==> src/rtl/led_matrix_scroll_ctrl.sv <==
// Column-scan controller for a ROWS x COLS LED matrix.
// It shows a scrolling or blinking window of a wider message bitmap.
module led_matrix_scroll_ctrl #(
   parameter int ROWS            = 5,
   parameter int COLS            = 7,
   parameter int MSG_COLS        = 16,
   parameter int SCAN_DIV        = 50000,
   parameter int BLANK_CYC       = 500,
   parameter int FRAMES_PER_STEP = 10
) (
   input  logic                        clk,
   input  logic                        rst_n,
   input  logic [1:0]                  mode,
   input  logic                        restart,
   input  logic [ROWS*MSG_COLS-1:0]    msg_data,
   output logic [COLS-1:0]             col_n,
   output logic [ROWS-1:0]             row,
   output logic                        frame_tick,
   output logic                        step_tick,
   output logic [$clog2(MSG_COLS)-1:0] scroll_pos
);

   localparam int OW = $clog2(MSG_COLS);
   localparam int PW = (SCAN_DIV > 1) ? $clog2(SCAN_DIV) : 1;
   localparam int CW = (COLS > 1) ? $clog2(COLS) : 1;
   localparam int FW = (FRAMES_PER_STEP > 1) ? $clog2(FRAMES_PER_STEP) : 1;

   typedef enum logic [1:0] {
      M_STATIC = 2'b00,
      M_LEFT   = 2'b01,
      M_RIGHT  = 2'b10,
      M_BLINK  = 2'b11
   } mode_e;

   logic [PW-1:0]                 pre_q, pre_d;
   logic [CW-1:0]                 col_q, col_d;
   logic [FW-1:0]                 frm_q, frm_d;
   logic [OW-1:0]                 off_q, off_d;
   logic                          blink_q, blink_d;
   mode_e                         mode_q, mode_d;
   logic [ROWS-1:0][MSG_COLS-1:0] shadow_q, shadow_d;
   logic [COLS-1:0]               col_n_q, col_n_d;
   logic [ROWS-1:0]               row_q, row_d;
   logic                          ftick_q, ftick_d;
   logic                          stick_q, stick_d;

   logic          slot_end;
   logic          frame_end;
   logic          step;
   logic          lit;
   logic [OW-1:0] mcol;

   assign slot_end  = (pre_q == PW'(SCAN_DIV - 1));
   assign frame_end = slot_end && (col_q == CW'(COLS - 1));
   assign step      = frame_end && (frm_q == FW'(FRAMES_PER_STEP - 1));
   assign mcol      = OW'((32'(off_q) + 32'(col_q)) % MSG_COLS);

   // Lit only past the anti-ghost window and outside a blink-off frame
   assign lit = (int'(pre_q) >= BLANK_CYC) &&
                !((mode_q == M_BLINK) && blink_q);

   always_comb begin
      pre_d    = slot_end ? '0 : pre_q + PW'(1);
      col_d    = col_q;
      frm_d    = frm_q;
      off_d    = off_q;
      blink_d  = blink_q;
      mode_d   = mode_q;
      shadow_d = shadow_q;
      col_n_d  = '1;
      row_d    = '0;
      ftick_d  = frame_end;
      stick_d  = step;

      if (slot_end) begin
         col_d = (col_q == CW'(COLS - 1)) ? '0 : col_q + CW'(1);
      end

      if (lit) begin
         col_n_d = ~(COLS'(1) << col_q);
         for (int r = 0; r < ROWS; r++) begin
            row_d[r] = shadow_q[r][mcol];
         end
      end

      if (frame_end) begin
         shadow_d = msg_data;
         mode_d   = mode_e'(mode);
         frm_d    = step ? '0 : frm_q + FW'(1);
         if (step) begin
            unique case (mode_q)
               M_STATIC: off_d = off_q;
               M_LEFT:
                  off_d = (off_q == OW'(MSG_COLS - 1)) ?
                          '0 : off_q + OW'(1);
               M_RIGHT:
                  off_d = (off_q == '0) ?
                          OW'(MSG_COLS - 1) : off_q - OW'(1);
               M_BLINK: blink_d = ~blink_q;
            endcase
         end
         if (mode_e'(mode) != M_BLINK) begin
            blink_d = 1'b0;
         end
      end

      // Restart overrides any frame end or step on the same edge
      if (restart) begin
         pre_d    = '0;
         col_d    = '0;
         frm_d    = '0;
         off_d    = '0;
         blink_d  = 1'b0;
         mode_d   = mode_q;
         shadow_d = shadow_q;
         col_n_d  = '1;
         row_d    = '0;
         ftick_d  = 1'b0;
         stick_d  = 1'b0;
      end
   end

   always_ff @(posedge clk or negedge rst_n) begin
      if (!rst_n) begin
         pre_q    <= '0;
         col_q    <= '0;
         frm_q    <= '0;
         off_q    <= '0;
         blink_q  <= 1'b0;
         mode_q   <= M_STATIC;
         shadow_q <= '0;
         col_n_q  <= '1;
         row_q    <= '0;
         ftick_q  <= 1'b0;
         stick_q  <= 1'b0;
      end else begin
         pre_q    <= pre_d;
         col_q    <= col_d;
         frm_q    <= frm_d;
         off_q    <= off_d;
         blink_q  <= blink_d;
         mode_q   <= mode_d;
         shadow_q <= shadow_d;
         col_n_q  <= col_n_d;
         row_q    <= row_d;
         ftick_q  <= ftick_d;
         stick_q  <= stick_d;
      end
   end

   assign col_n      = col_n_q;
   assign row        = row_q;
   assign frame_tick = ftick_q;
   assign step_tick  = stick_q;
   assign scroll_pos = off_q;

endmodule

==> config.mk <==
export PLATFORM = asap7
export DESIGN_NAME = led_matrix_scroll_ctrl
export DESIGN_NICKNAME = d
export VERILOG_FILES = /design/src/rtl/led_matrix_scroll_ctrl.sv
export SDC_FILE = /design/constraint.sdc
export NUM_CORES = 1
export LEC_CHECK = 0
export BUFFER_PORTS_ARGS = -buffer_cell BUFx2_ASAP7_75t_R
export CAP_MARGIN = 10
export CORE_MARGIN = 1
export CORE_UTILIZATION = 50
export CORNER = WC
export DETAILED_ROUTE_END_ITERATION = 16
export HOLD_SLACK_MARGIN = 15.0
export PLACE_DENSITY_LB_ADDON = 0.15
export SLEW_MARGIN = 20
export SYNTH_ARGS = -nofsm -noshare
export SYNTH_HDL_FRONTEND = slang
export SYNTH_SLANG_ARGS = --single-unit
==> constraint.sdc <==
# times in ps, capacitances in fF
create_clock -name clk -period 720 [get_ports clk]
set_input_delay 72 -clock clk [delete_from_list [all_inputs] [get_ports clk]]
set_output_delay 72 -clock clk [all_outputs]
set_load 2 [all_outputs]
==> summary by stage, run 1 <==
Timing
For this run, the top clock speed supported by timing is 1.64 GHz. For the pin with the worst max-slew slack, the measured transition is about 210 ps. The count of endpoints failing hold in the final timing report is 0. The smallest clock period supported by the final layout is computed as 611 ps. The max-slew violation total from the final report is 0. Of the available clock period, the critical path in the final layout requires 84.9%. Across the routed clock network, the largest skew measured is 7.29 ps. The total negative slack for setup checks is 0 ps. The relative max-transition margin is 33.6%.

The count of endpoints failing setup in the final report is 0. Setup repair after global routing left no endpoint under its margin.

Worst setup path
The largest incremental delay on the critical path is 131 ps. The critical path runs through a total of 7 cells. Together, buffers and inverters on the worst path number 1.

The worst flop-to-flop path endpoint is row[0]$_DFF_PN0_. Walking the worst path, the cells encountered are FAx1, FAx1, INVx1, NAND2x1, OAI22x1, AO221x1, AO22x1. The number of cells on the worst reg-to-reg path is 7. The slowest stage of the critical path is the DFFASRHQNx1_ASAP7_75t_R cell. The worst register-to-register path has a setup slack of roughly 110 ps. The element type at the critical path end is a flip-flop. The cell class contributing the biggest share of worst-path delay is adder cells. The startpoint-to-endpoint class of the critical path is flip-flop to flip-flop.

Of all nets on the critical path, the largest fanout is 10. STA puts the critical path data arrival time at about 720 ps. The worst setup path is launched from a flip-flop. In this design, the critical path's most frequently occurring cell is FAx1_ASAP7_75t_R.

The startpoint identified for the worst register-to-register timing path is col_q[1]$_DFFE_PN0P_. The required time of the worst setup path is 830 ps.

Drt
Wire segments on M4 add up to 160 um in the final route. The detailed-route vias per instance is 6.31. After detailed routing, the number of remaining DRC violations is 0. The overall routed net length is approximately 2.0 mm. Detailed routing placed a total of 991 um of wire on M3.

Dividing the detail-routed wire length by the instance count gives between 1.5 and 2 um. The first detailed-routing pass took 3 iterations. The remaining antenna violation count is 0. The M2 wire length is 724 um. The iteration-0 DRC count of the detailed router is 192. The overall via count from detail_route is 6972.

Clocking
Counting every sink on the clock net gives 124. The clock reaches the later pin of the worst-skew pair after 122 ps. The CTS clock-pin slew for the worst setup and hold paths is 20 ps. The clock buffer count from CTS is 17. The H-tree depth is 4. The cell sitting at the root of the clock tree is a BUFx4_ASAP7_75t_R. The clock passes through at most 2 buffers. TritonCTS built the clock tree.

Post-CTS repair changed the size of 0 cells.

GRT
The via count of the first global-routing pass was slightly below 7000. The global-route wire length before repair is 3.22 mm. Summed over all layers, the global routing overflow is 0. The global routing usage summed across all routing layers is 10.2%. The maximum number of pins on one net before global-route repair is 58.

Pwr
In this run, the clock network consumes 53.1% of the power. The internal power consumption is 0.000255 W. The relative contribution of combinational cells to total power is 9.0%.

The peak supply drop is 0.00118 V. Summed over all nets, the switching power comes to between 0.00007 and 0.00008 W. The leakage power of the design is 1550 nW.

The share of total power consumed by net switching is 22.6%. Dividing total power by cell area gives a power density of ~2600 mW/mm2. The sequential share of power is between 30% and 40%.

Layout
The share of cells above drive strength 1 is 47.9%. In the final design database the tool counted 1083 nets. Relative to the synthesized area, the layout overhead comes to 36.3%. The number of cells in the finished layout apart from fillers is 1105.

The number of antenna diodes in the final layout is 0.

Die
The die outline width is 15.6 um. The total area inside the core boundary comes to 179 um2. The number of primary I/O pins is 103. The die covers 242 um2. The initial utilization of the core area, before any placement, comes to 51.5%.

The floorplan die height is 15.6 um. The initialized floorplan defines 49 standard-cell rows.

Synth
The post-synthesis async set-or-reset flop share is 100%. The number of synthesized register bits is 124. For this run, the number of Yosys warnings is 1.

The cell with the most instances after synthesis is DFFASRHQNx1_ASAP7_75t_R. The area share of the leading cell type in the synthesized netlist is 51.1%. The number of instances in the synthesized netlist is 598.

For this run, the leading register cell type out of synthesis is DFFASRHQNx1_ASAP7_75t_R. The post-synthesis sequential area ratio is 51.1%. In the post-synthesis netlist, the biggest area contributors are DFFASRHQNx1_ASAP7_75t_R, OA21x2_ASAP7_75t_R, NAND2x1_ASAP7_75t_R. The count of cell types in the netlist is 32. The synthesized netlist occupies a cell area of 92.0 um2. Dividing the synthesized area by the synthesized cell count gives ~0.15 um2. The top cell type by total area after synthesis is DFFASRHQNx1_ASAP7_75t_R. The commonest cells after synthesis are DFFASRHQNx1_ASAP7_75t_R, NAND2x1_ASAP7_75t_R, OA21x2_ASAP7_75t_R, AND2x2_ASAP7_75t_R, INVx1_ASAP7_75t_R.

Hold path
The tightest min-delay check is of the input port to async pin type.

Placed design
Including well taps, the total number of placed cells is 903. Detailed placement ended at an HPWL of about 1.3 mm. The final weighted congestion of routability-driven global placement is 0.559. The number of input and output port buffers inserted is 102.

Run status
The run finished with clean final reports.

Run
The tool flagged a number of max-cap violations equal to 0.
==> worst max path at each step <==
stage | startpoint | endpoint
after CTS | col_q[1]$_DFFE_PN0P_ | row[2]$_DFF_PN0_
after global placement | col_q[1]$_DFFE_PN0P_ | row[4]$_DFF_PN0_
after floorplan | col_q[0]$_DFFE_PN0P_ | row[0]$_DFF_PN0_
after detailed placement | col_q[1]$_DFFE_PN0P_ | row[1]$_DFF_PN0_
after global routing | col_q[1]$_DFFE_PN0P_ | row[0]$_DFF_PN0_
final | col_q[1]$_DFFE_PN0P_ | row[0]$_DFF_PN0_
==> worst reg2reg max path, stage by stage, from the launching register on <==
cell                     delay (ps)
DFFASRHQNx1_ASAP7_75t_R         131
FAx1_ASAP7_75t_R                 72
FAx1_ASAP7_75t_R                112
INVx1_ASAP7_75t_R                42
NAND2x1_ASAP7_75t_R             103
OAI22x1_ASAP7_75t_R              47
AO221x1_ASAP7_75t_R              53
AO22x1_ASAP7_75t_R               40
==> cells in the final DEF, fill, tap and decap left out, types with 2 or more instances in the layout <==
cell type	netlist	final
AOI21x1_ASAP7_75t_R	15	15
AND5x1_ASAP7_75t_R	2	2
INVx3_ASAP7_75t_R	0	2
BUFx2_ASAP7_75t_R	34	276
DFFASRHQNx1_ASAP7_75t_R	124	124
XNOR2x2_ASAP7_75t_R	7	7
OA21x2_ASAP7_75t_R	82	82
BUFx8_ASAP7_75t_R	0	5
OAI21x1_ASAP7_75t_R	13	13
FAx1_ASAP7_75t_R	2	2
INVx1_ASAP7_75t_R	35	35
TIEHIx1_ASAP7_75t_R	1	124
OR3x1_ASAP7_75t_R	14	14
OR4x2_ASAP7_75t_R	2	2
OR4x1_ASAP7_75t_R	4	4
OA211x2_ASAP7_75t_R	2	2
BUFx3_ASAP7_75t_R	0	2
BUFx6f_ASAP7_75t_R	0	7
AND4x1_ASAP7_75t_R	10	10
BUFx5_ASAP7_75t_R	0	2
NOR3x1_ASAP7_75t_R	2	2
NOR2x1_ASAP7_75t_R	9	9
AND2x2_ASAP7_75t_R	47	47
BUFx10_ASAP7_75t_R	0	22
OR2x2_ASAP7_75t_R	12	12
AO21x1_ASAP7_75t_R	29	29
AO221x1_ASAP7_75t_R	10	10
AND3x1_ASAP7_75t_R	21	21
OAI22x1_ASAP7_75t_R	11	11
NAND2x1_ASAP7_75t_R	91	91
XOR2x2_ASAP7_75t_R	7	7
AO22x1_ASAP7_75t_R	6	6
==> routing by layer <==
metal | global-route usage (%) | share of wire (%)
M2 | 23.3 | 37
M3 | 20.3 | 51
M4 | 2.81 | 8.2
M5 | 3.51 | 3.7
M6 | 0 | 0
M7 | 0 | 0
==> cells by family (layout without fill, tap and decap cells) <==
kind of cell	after synthesis	count (layout)	synth area share, %
AND/OR/NAND/NOR	218	218	21.4
buffers and inverters	69	355	4.36
flip-flops	124	124	51.1
other	1	124	0.0476
adder cells (fa/ha/maj)	2	2	0.444
XOR/XNOR	15	15	2.63
AO/OA/AOI/OAI	169	169	20.0
==> what timing repair did <==
action | in CTS | in global routing
setup buffers | 0 | 0
hold buffers | 168 | 0
endpoints found under the hold margin | 145 | 0
==> power groups by stage <==
stage | clock [W] | sequential (W) | combinational, W
floorplan | 0 | 0.000128 | 0.00000709
global route | 0.000183 | 0.000126 | 0.0000314
global placement | 0 | 0.000128 | 0.0000172
CTS | 0.000178 | 0.000126 | 0.0000293
detailed placement | 0 | 0.000128 | 0.0000173
finish | 0.000176 | 0.000126 | 0.0000296
==> registers in the layout (all words and copies together) (netlist names) <==
| name | cells |
|---|---|
| col_n | 7 |
| col_q | 3 |
| shadow_q | 80 |
| blink_q | 1 |
| mode_q | 2 |
| step_tick | 1 |
| frm_q | 4 |
| frame_tick | 1 |
| row | 5 |
| scroll_pos | 4 |
| pre_q | 16 |
==> through the flow <==
stage                     util, %  power (W)  area (um2)  setup WS [ps]  hold slack (ps)
after floorplan                 -   0.000135        97.3            116             29.2
after global placement       59.7   0.000145         107            138             89.3
after detailed placement     59.9   0.000146         107            124             92.6
after CTS                    69.8   0.000332         125            107             20.2
after global routing         70.2   0.000340         125           85.8             17.4
final                        70.2   0.000331         125            109             24.5
==> layout make-up <==
type | instances | area [um2]
well taps | 98 | 2.86
fillers | 892 | 53.3
multi-input cells | 404 | 40.9
flip-flops and latches | 124 | 47.0
clock buffers | 27 | 5.13
clock inverters | 3 | 0.233
inverters | 35 | 1.53
tie cells | 124 | 5.42
repair buffers | 290 | 22.2
Note: power is estimated with default switching activity, not from simulation.
==> run 2: changes to the inputs <==
==> constraint.sdc (replaced) <==
# times in ps, capacitances in fF
create_clock -name clk -period 540 [get_ports clk]
set_input_delay 54 -clock clk [delete_from_list [all_inputs] [get_ports clk]]
set_output_delay 54 -clock clk [all_outputs]
set_load 2 [all_outputs]
==> summary by stage, run 2 (synthesized netlist as in run 1, its figures left out) <==
Clocking
The CTS clock-pin slew for the worst setup and hold paths is 22 ps (+2 ps). The H-tree depth came to 4 (unchanged). The clock tree from TritonCTS is done. The maximum number of buffers from clock root to sink is 2 (unchanged). The clock tree root buffer cell is BUFx4_ASAP7_75t_R. The total clock sinks came to 124 (unchanged). The worst-skew pair later-pin latency is 123 ps (about the same). The clock buffer count from CTS is 17 (unchanged).

Drt
The overall routed net length came to 2.12 mm (+8.9%). The routed wirelength normalized by instance count is 1.80 um (+2.3%). The routed length on M4 was 204 um (+28%). The length of the first detailed-routing pass in iterations came to 4 (+1).

The DRC violation count after routing is 0 (unchanged). The detailed-route vias per instance was 6.37 (+1.0%). The remaining antenna violation count was 0 (unchanged).

The M2 wire length came to 729 um (+0.69%). The overall via count from detail_route is 7502 (+7.6%). The sum of M3 wire segment lengths after detailed routing was 1.11 mm (+12%).

The iteration-0 DRC count of the detailed router was 219 (+14%).

Placed design
The placed standard-cell area came to 107 um2 (+0.34%). The number of placed cells counting well taps came to 909 (+0.66%). The placed wire-length estimate after detailed placement is 1.30 mm (+2.0%). The final weighted congestion of routability-driven global placement came to 0.556 (-0.59%). The number of input and output port buffers inserted is 102 (unchanged).

GRT
The via count of the first global-routing pass is 7053 (+3.8%). The maximum number of pins on one net before global-route repair is 70 (+21%). The global-route congestion overflow total is 0 (unchanged).

The global routing usage summed across all routing layers is 10.6% (+0.42 points). The global-route wire length before repair is 3.35 mm (+4.0%).

Worst setup path
The startpoint-to-endpoint class of the critical path is flip-flop to flip-flop. The worst flop-to-flop path endpoint is shadow_q[4]$_DFFE_PN0P_. The data arrival time at the worst-slack endpoint came to 621 ps (-100 ps).

The slack of the worst reg-to-reg path is 9 ps (-100 ps). The number of cells on the worst reg-to-reg path was 7 (unchanged). The largest driver fanout on the critical path came to 55 (+45). The element type at the critical path end is a flip-flop.

The slowest stage of the critical path belongs to the cell DFFASRHQNx1_ASAP7_75t_R. In this run the critical register-to-register path is launched from pre_q[2]$_DFF_PN0_. The cell type with the highest occurrence count on the critical path is NAND2x1_ASAP7_75t_R. The required time of the worst setup path is 630 ps (-199 ps). Traced cell by cell, the critical path runs through OR3x1, NOR2x1, AND5x1, NAND2x1, BUFx10, NAND2x1, OA21x2. The largest incremental delay on the critical path is 111 ps (-20 ps). The nature of the critical path startpoint is a flip-flop.

Hold path
The sink of the worst hold path is shadow_q[55]$_DFFE_PN0P_. The hold path depth is 4. The worst hold path begins at msg_data[55]. The worst min-delay path category is input port to flip-flop.

Layout
In the layout the commonest cells are BUFx2_ASAP7_75t_R, DFFASRHQNx1_ASAP7_75t_R, TIEHIx1_ASAP7_75t_R, NAND2x1_ASAP7_75t_R, OA21x2_ASAP7_75t_R. The number of inserted diodes came to 0 (unchanged). The most common cell after layout, fill and taps aside is BUFx2_ASAP7_75t_R. The final instance area is 130 um2 (+3.7%).

The number of cells in the finished layout apart from fillers was 1177 (+6.5%). The register with the most flip-flops in the final layout is shadow_q. The total number of nets in the final design is 1153 (+6.5%). The flip-flop count of the largest register after layout is 80 (unchanged). The share of cells above drive strength 1 is 51.4% (+3.6 points).

The area overhead of the layout relative to synthesis is 41.4%.

Pwr
The power per standard cell area is 3390 mW/mm2 (+28%). The peak supply drop is 0.00181 V (+53%). The leakage power of the design is 1600 nW (+3.0%).

Die
The area of the core region is 179 um2 (unchanged). The die outline area is 242 um2 (unchanged). The floorplan die height is 15.6 um (unchanged).

The number of core rows is 49 (unchanged). The starting density of the core was 51.5% (unchanged). The die outline width is 15.6 um (unchanged).

The number of primary I/O pins was 103 (unchanged).

Timing
The max-slew violation total from the final report is 0 (unchanged). The maximum clock frequency is 1.88 GHz (+15%). The time the final worst path needs with I/O delays and setup is 531 ps (-80.4 ps).

The worst-case clock skew is 7.81 ps (+0.514 ps). The pin slew with the least headroom to its limit came to 169 ps (-43.4 ps). The count of endpoints failing setup in the final report is 0 (unchanged). The count of endpoints failing hold in the final timing report is 0 (unchanged).

The relative max-transition margin is 47.2% (+14 points). The post-route fraction of the period consumed by the critical path was 98.3% (+13 points). The total negative slack for setup checks is 0 ps (unchanged). Setup repair after global routing left no endpoint under its margin.

Run
The total of max-cap violations is 0 (unchanged).

Run status
The run finished with clean final reports.
[run 2: final cells by class]
type                       instances  area (um2)
inverter                          35        1.53
sequential                       124        47.0
clock inverter                    11       0.977
tie                              124        5.42
clock buffer                      21        4.18
fill                             841        48.6
timing repair buffer             360        27.1
multi-input combinational        404        41.0
tap                               98        2.86
[run 2: timing repair]
| action | in CTS | in global routing |
|---|---|---|
| setup buffers | 1 | 0 |
| setup endpoints to repair | 4 | 25 |
| pin swaps | 1 | 0 |
| hold buffers | 189 | 46 |
| endpoints found under the hold margin | 162 | 46 |
[run 2: how the worst max path moves through the flow]
stage                               from                       end  depth (start not counted)
6_report              pre_q[2]$_DFF_PN0_   shadow_q[4]$_DFFE_PN0P_                          7
5_1_grt             col_q[0]$_DFFE_PN0P_          row[2]$_DFF_PN0_                          9
4_1_cts               pre_q[2]$_DFF_PN0_  shadow_q[32]$_DFFE_PN0P_                          7
3_5_place_dp   scroll_pos[0]$_DFFE_PN0P_          row[3]$_DFF_PN0_                          8
3_3_place_gp   scroll_pos[0]$_DFFE_PN0P_          row[2]$_DFF_PN0_                          8
2_1_floorplan       col_q[0]$_DFFE_PN0P_          row[0]$_DFF_PN0_                          9
[run 2: power by group]
group / leakage (nW) / switching (W) / internal [W]
registers: 338 / 0.000000820 / 0.000166
logic: 1160 / 0.0000204 / 0.0000255
clock network: 102 / 0.0000920 / 0.000134
total: 1600 / 0.000113 / 0.000326
[run 2: worst max-delay path: cells and delay by family, from the launching register on]
family / cells / cell delay, ps
AOI/OAI and AO/OA: 1 / 38
and+or+nand+nor: 5 / 267
buffers and inverters: 1 / 62
DFF: 1 / 111
[run 2: per-layer routing]
metal	up-vias	share of wire (%)	GRT usage [%]
M1	2833	-	-
M2	4086	34	23.6
M3	507	52	21.9
M4	76	9.6	2.75
M5	0	3.6	3.59
M6	0	0	0
M7	-	0	0
[run 2: through the flow]
step	hold WS (ps)	utilization [%]	power, W	worst slack, ps
4_1_cts	14.2	70.8	0.000437	16.8
3_5_place_dp	89.7	60.1	0.000194	5.77
2_1_floorplan	11.2	-	0.000180	-30.5
5_1_grt	14.6	72.8	0.000452	0.732
3_3_place_gp	89.6	60.1	0.000194	16.4
6_report	20.7	72.8	0.000441	9.06
==> run 3: changes to the inputs <==
--- a/config.mk
+++ b/config.mk
@@ -12,7 +12,7 @@
 export CORNER = WC
 export DETAILED_ROUTE_END_ITERATION = 16
 export HOLD_SLACK_MARGIN = 15.0
-export PLACE_DENSITY_LB_ADDON = 0.15
+export PLACE_DENSITY = 0.81
 export SLEW_MARGIN = 20
 export SYNTH_ARGS = -nofsm -noshare
 export SYNTH_HDL_FRONTEND = slang
==> constraint.sdc (replaced) <==
# times in ps, capacitances in fF
create_clock -name clk -period 430 [get_ports clk]
set_input_delay 43 -clock clk [delete_from_list [all_inputs] [get_ports clk]]
set_output_delay 43 -clock clk [all_outputs]
set_load 2 [all_outputs]
==> summary by stage, run 3 (synthesized netlist as in run 1, its figures left out) <==
Drt
The remaining antenna violation count is 0 (unchanged). The length of the first detailed-routing pass in iterations is 4 (unchanged). The routed wirelength normalized by instance count is 2.37 um (+31%).

The DRC violation count after routing is 0 (unchanged). The iteration-0 DRC count of the detailed router is 245 (+12%). The detailed-route vias per instance is 6.86 (+7.6%). The overall via count from detail_route is 8856 (+18%). The overall routed net length is 3.06 mm (+44%).

Run status
The flow ran to the end, but the final reports show violations. The final reports fail on negative setup slack.

Worst setup path
The element type at the critical path end is a flip-flop. The data arrival time at the worst-slack endpoint is 617 ps (-4 ps). The largest driver fanout on the critical path is 5 (-91%). The slack of the worst reg-to-reg path is -74 ps (-84 ps). The required time of the worst setup path is 543 ps (-88 ps). The nature of the critical path startpoint is a flip-flop. The startpoint-to-endpoint class of the critical path is flip-flop to flip-flop.

Clocking
The H-tree depth is 4 (unchanged). The worst-skew pair later-pin latency is 125 ps (+2 ps). The clock tree root buffer cell is BUFx4_ASAP7_75t_R. The total clock sinks came to 124 (unchanged). The CTS clock-pin slew for the worst setup and hold paths is 23 ps (about the same). The clock buffer count from CTS was 17 (unchanged). The maximum number of buffers from clock root to sink is 2 (unchanged). The clock tree from TritonCTS is done.

Pwr
The clock network fraction of design power came to 51.9% (+0.5 points). The sequential share of power is 36.6% (-1.3 points). The power dissipated by switching net loads is 0.000139 W (+22%).

The total power draw is 0.000573 W (+30%). The share of total power consumed by net switching is 24.2% (-1.5 points). The peak supply drop was 0.00249 V (+38%). The power per standard cell area came to 3810 mW/mm2 (+12%).

The internal power consumption is 0.000432 W (+33%). The relative contribution of combinational cells to total power is 11.6% (+0.9 points). The leakage power of the design is 2130 nW (+33%).

GRT
The maximum number of pins on one net before global-route repair is 58 (-17%). The global routing usage summed across all routing layers is 14.2% (+3.6 points). The via count of the first global-routing pass came to 8241 (+17%). The global-route wire length before repair is 4.31 mm (+29%). The global-route congestion overflow total is 0 (unchanged).

Layout
The filler cell count in the final layout came to 504 (-40%). The final instance area is 150 um2 (+16%). The total number of nets in the final design is 1269 (+10%).

The register with the most flip-flops is shadow_q. The share of cells above drive strength 1 is 63.9% (+12 points). The flip-flop count of the largest register after layout was 80 (unchanged). Leaving out fill and tap cells, the most frequent cells in the layout are BUFx2_ASAP7_75t_R, DFFASRHQNx1_ASAP7_75t_R, TIEHIx1_ASAP7_75t_R, NAND2x2_ASAP7_75t_R, OA21x2_ASAP7_75t_R.

Leaving out fill and tap cells, the most frequent cell in the layout is BUFx2_ASAP7_75t_R. The number of inserted diodes is 0 (unchanged). The area overhead of the layout relative to synthesis is 63.6%.

Placed design
The pre-CTS worst setup slack is -75.7 ps (-81.4 ps). The placed standard-cell area came to 117 um2 (+8.7%). The placed wire-length estimate after detailed placement is 1.51 mm (+16%). The number of input and output port buffers inserted came to 102 (unchanged). The final weighted congestion of routability-driven global placement is 0.597 (+7.5%).

Timing
The minimum setup slack in the final design is -74.5 ps (-83.5 ps). Setup repair after global routing could not meet its margin everywhere. The count of endpoints failing hold in the final timing report is 0 (unchanged).

The time the final worst path needs with I/O delays and setup is 504 ps (-26.5 ps). The maximum clock frequency is 1.98 GHz (+5.2%). The worst-case clock skew came to 7.51 ps (-0.300 ps).

The post-route fraction of the period consumed by the critical path is 117% (+19 points). The max-slew violation total from the final report is 0 (unchanged). The relative max-transition margin is 53.0% (+5.8 points). The pin slew with the least headroom to its limit came to 150 ps (-18.7 ps).

The count of endpoints failing setup in the final report is 114 (+114).

Die
The die outline width is 15.6 um (unchanged). The number of primary I/O pins is 103 (unchanged). The die outline area was 242 um2 (unchanged). The starting density of the core is 51.5% (unchanged). The area of the core region was 179 um2 (unchanged). The floorplan die height came to 15.6 um (unchanged). The number of core rows is 49 (unchanged).

Run
The total of max-cap violations is 0 (unchanged).

Hold path
The min-delay analysis places its worst path in the category input port to async pin.
==> run 3: changes by cell type in the layout (fill, tap and decap cells not counted), moves of 3 or more <==
cell / change
BUFx2_ASAP7_75t_R: +57
BUFx4f_ASAP7_75t_R: +4
BUFx12f_ASAP7_75t_R: +27
NAND2x2_ASAP7_75t_R: +83
BUFx3_ASAP7_75t_R: +16
BUFx6f_ASAP7_75t_R: +10
BUFx10_ASAP7_75t_R: -4
INVx5_ASAP7_75t_R: -3
NAND2x1_ASAP7_75t_R: -82
INVx1_ASAP7_75t_R: -3
BUFx8_ASAP7_75t_R: +7
==> run 3: area by class of cell <==
cell class                 count  area (um2)  area share [%]
timing repair buffer         474        41.5            27.5
multi-input combinational    406        46.8            31.1
tie                          124        5.42            3.60
sequential                   124        47.0            31.2
clock inverter                 4       0.292           0.194
tap                           98        2.86            1.90
inverter                      35        1.60            1.07
clock buffer                  26        5.00            3.32
==> run 3: power groups by stage <==
stage | combinational [W] | sequential, W | clock, W
3_5_place_dp | 0.0000304 | 0.000214 | 0
6_report | 0.0000662 | 0.000210 | 0.000297
3_3_place_gp | 0.0000301 | 0.000214 | 0
5_1_grt | 0.0000687 | 0.000209 | 0.000306
2_1_floorplan | 0.0000115 | 0.000214 | 0
4_1_cts | 0.0000570 | 0.000210 | 0.000292
==> run 3: metrics by stage <==
step                hold WS [ps]  cells  utilization (%)  TNS, ps
CTS                         5.70   1242             81.9    -3720
floorplan                  0.158    721                -    -3352
finish                      28.7   1291             84.3    -6520
detailed placement          83.5    962             65.4    -3387
global placement            83.2    962             65.4    -3158
global route                25.0   1291             84.3    -7015
==> run 3: routing by layer <==
| metal | GRT usage, % | vias up | wire length (um) |
|---|---|---|---|
| M1 | - | 3065 | - |
| M2 | 26.8 | 4822 | 820 |
| M3 | 32.8 | 833 | 1740 |
| M4 | 3.72 | 134 | 352 |
| M5 | 5.34 | 2 | 148 |
| M6 | 0 | 0 | 1 |
| M7 | 0 | - | 0 |
==> run 3: path summary, 6_finish.rpt <==
| kind | from | endpoint | cells past startpoint |
|---|---|---|---|
| min in group clk | msg_data[1] | shadow_q[1]$_DFFE_PN0P_ | 5 |
| worst min-delay path | rst_n | shadow_q[65]$_DFFE_PN0P_ | 5 |
| worst min register to register | frm_q[0]$_DFFE_PN0P_ | frm_q[0]$_DFFE_PN0P_ | 1 |
| worst max register to register | col_q[0]$_DFFE_PN0P_ | row[2]$_DFF_PN0_ | 9 |
| max in group asynchronous | rst_n | pre_q[9]$_DFF_PN0_ | 5 |
| worst max-delay path | col_q[0]$_DFFE_PN0P_ | row[2]$_DFF_PN0_ | 9 |
==> run 3: timing repair <==
action                                  CTS  global route
gates cloned                             12             1
setup buffers                            30             5
hold buffers                            208            45
pin swaps                                17            18
endpoints found under the setup margin  107           114
hold endpoints to repair                149            46
==> run 3: critical path: stages, from the launching register on <==
cell	delay (ps)
DFFASRHQNx1_ASAP7_75t_R	94
OR2x2_ASAP7_75t_R	47
FAx1_ASAP7_75t_R	44
FAx1_ASAP7_75t_R	78
BUFx3_ASAP7_75t_R	48
INVx4_ASAP7_75t_R	21
NAND2x2_ASAP7_75t_R	37
OAI22x1_ASAP7_75t_R	27
AO221x1_ASAP7_75t_R	53
AO22x1_ASAP7_75t_R	41
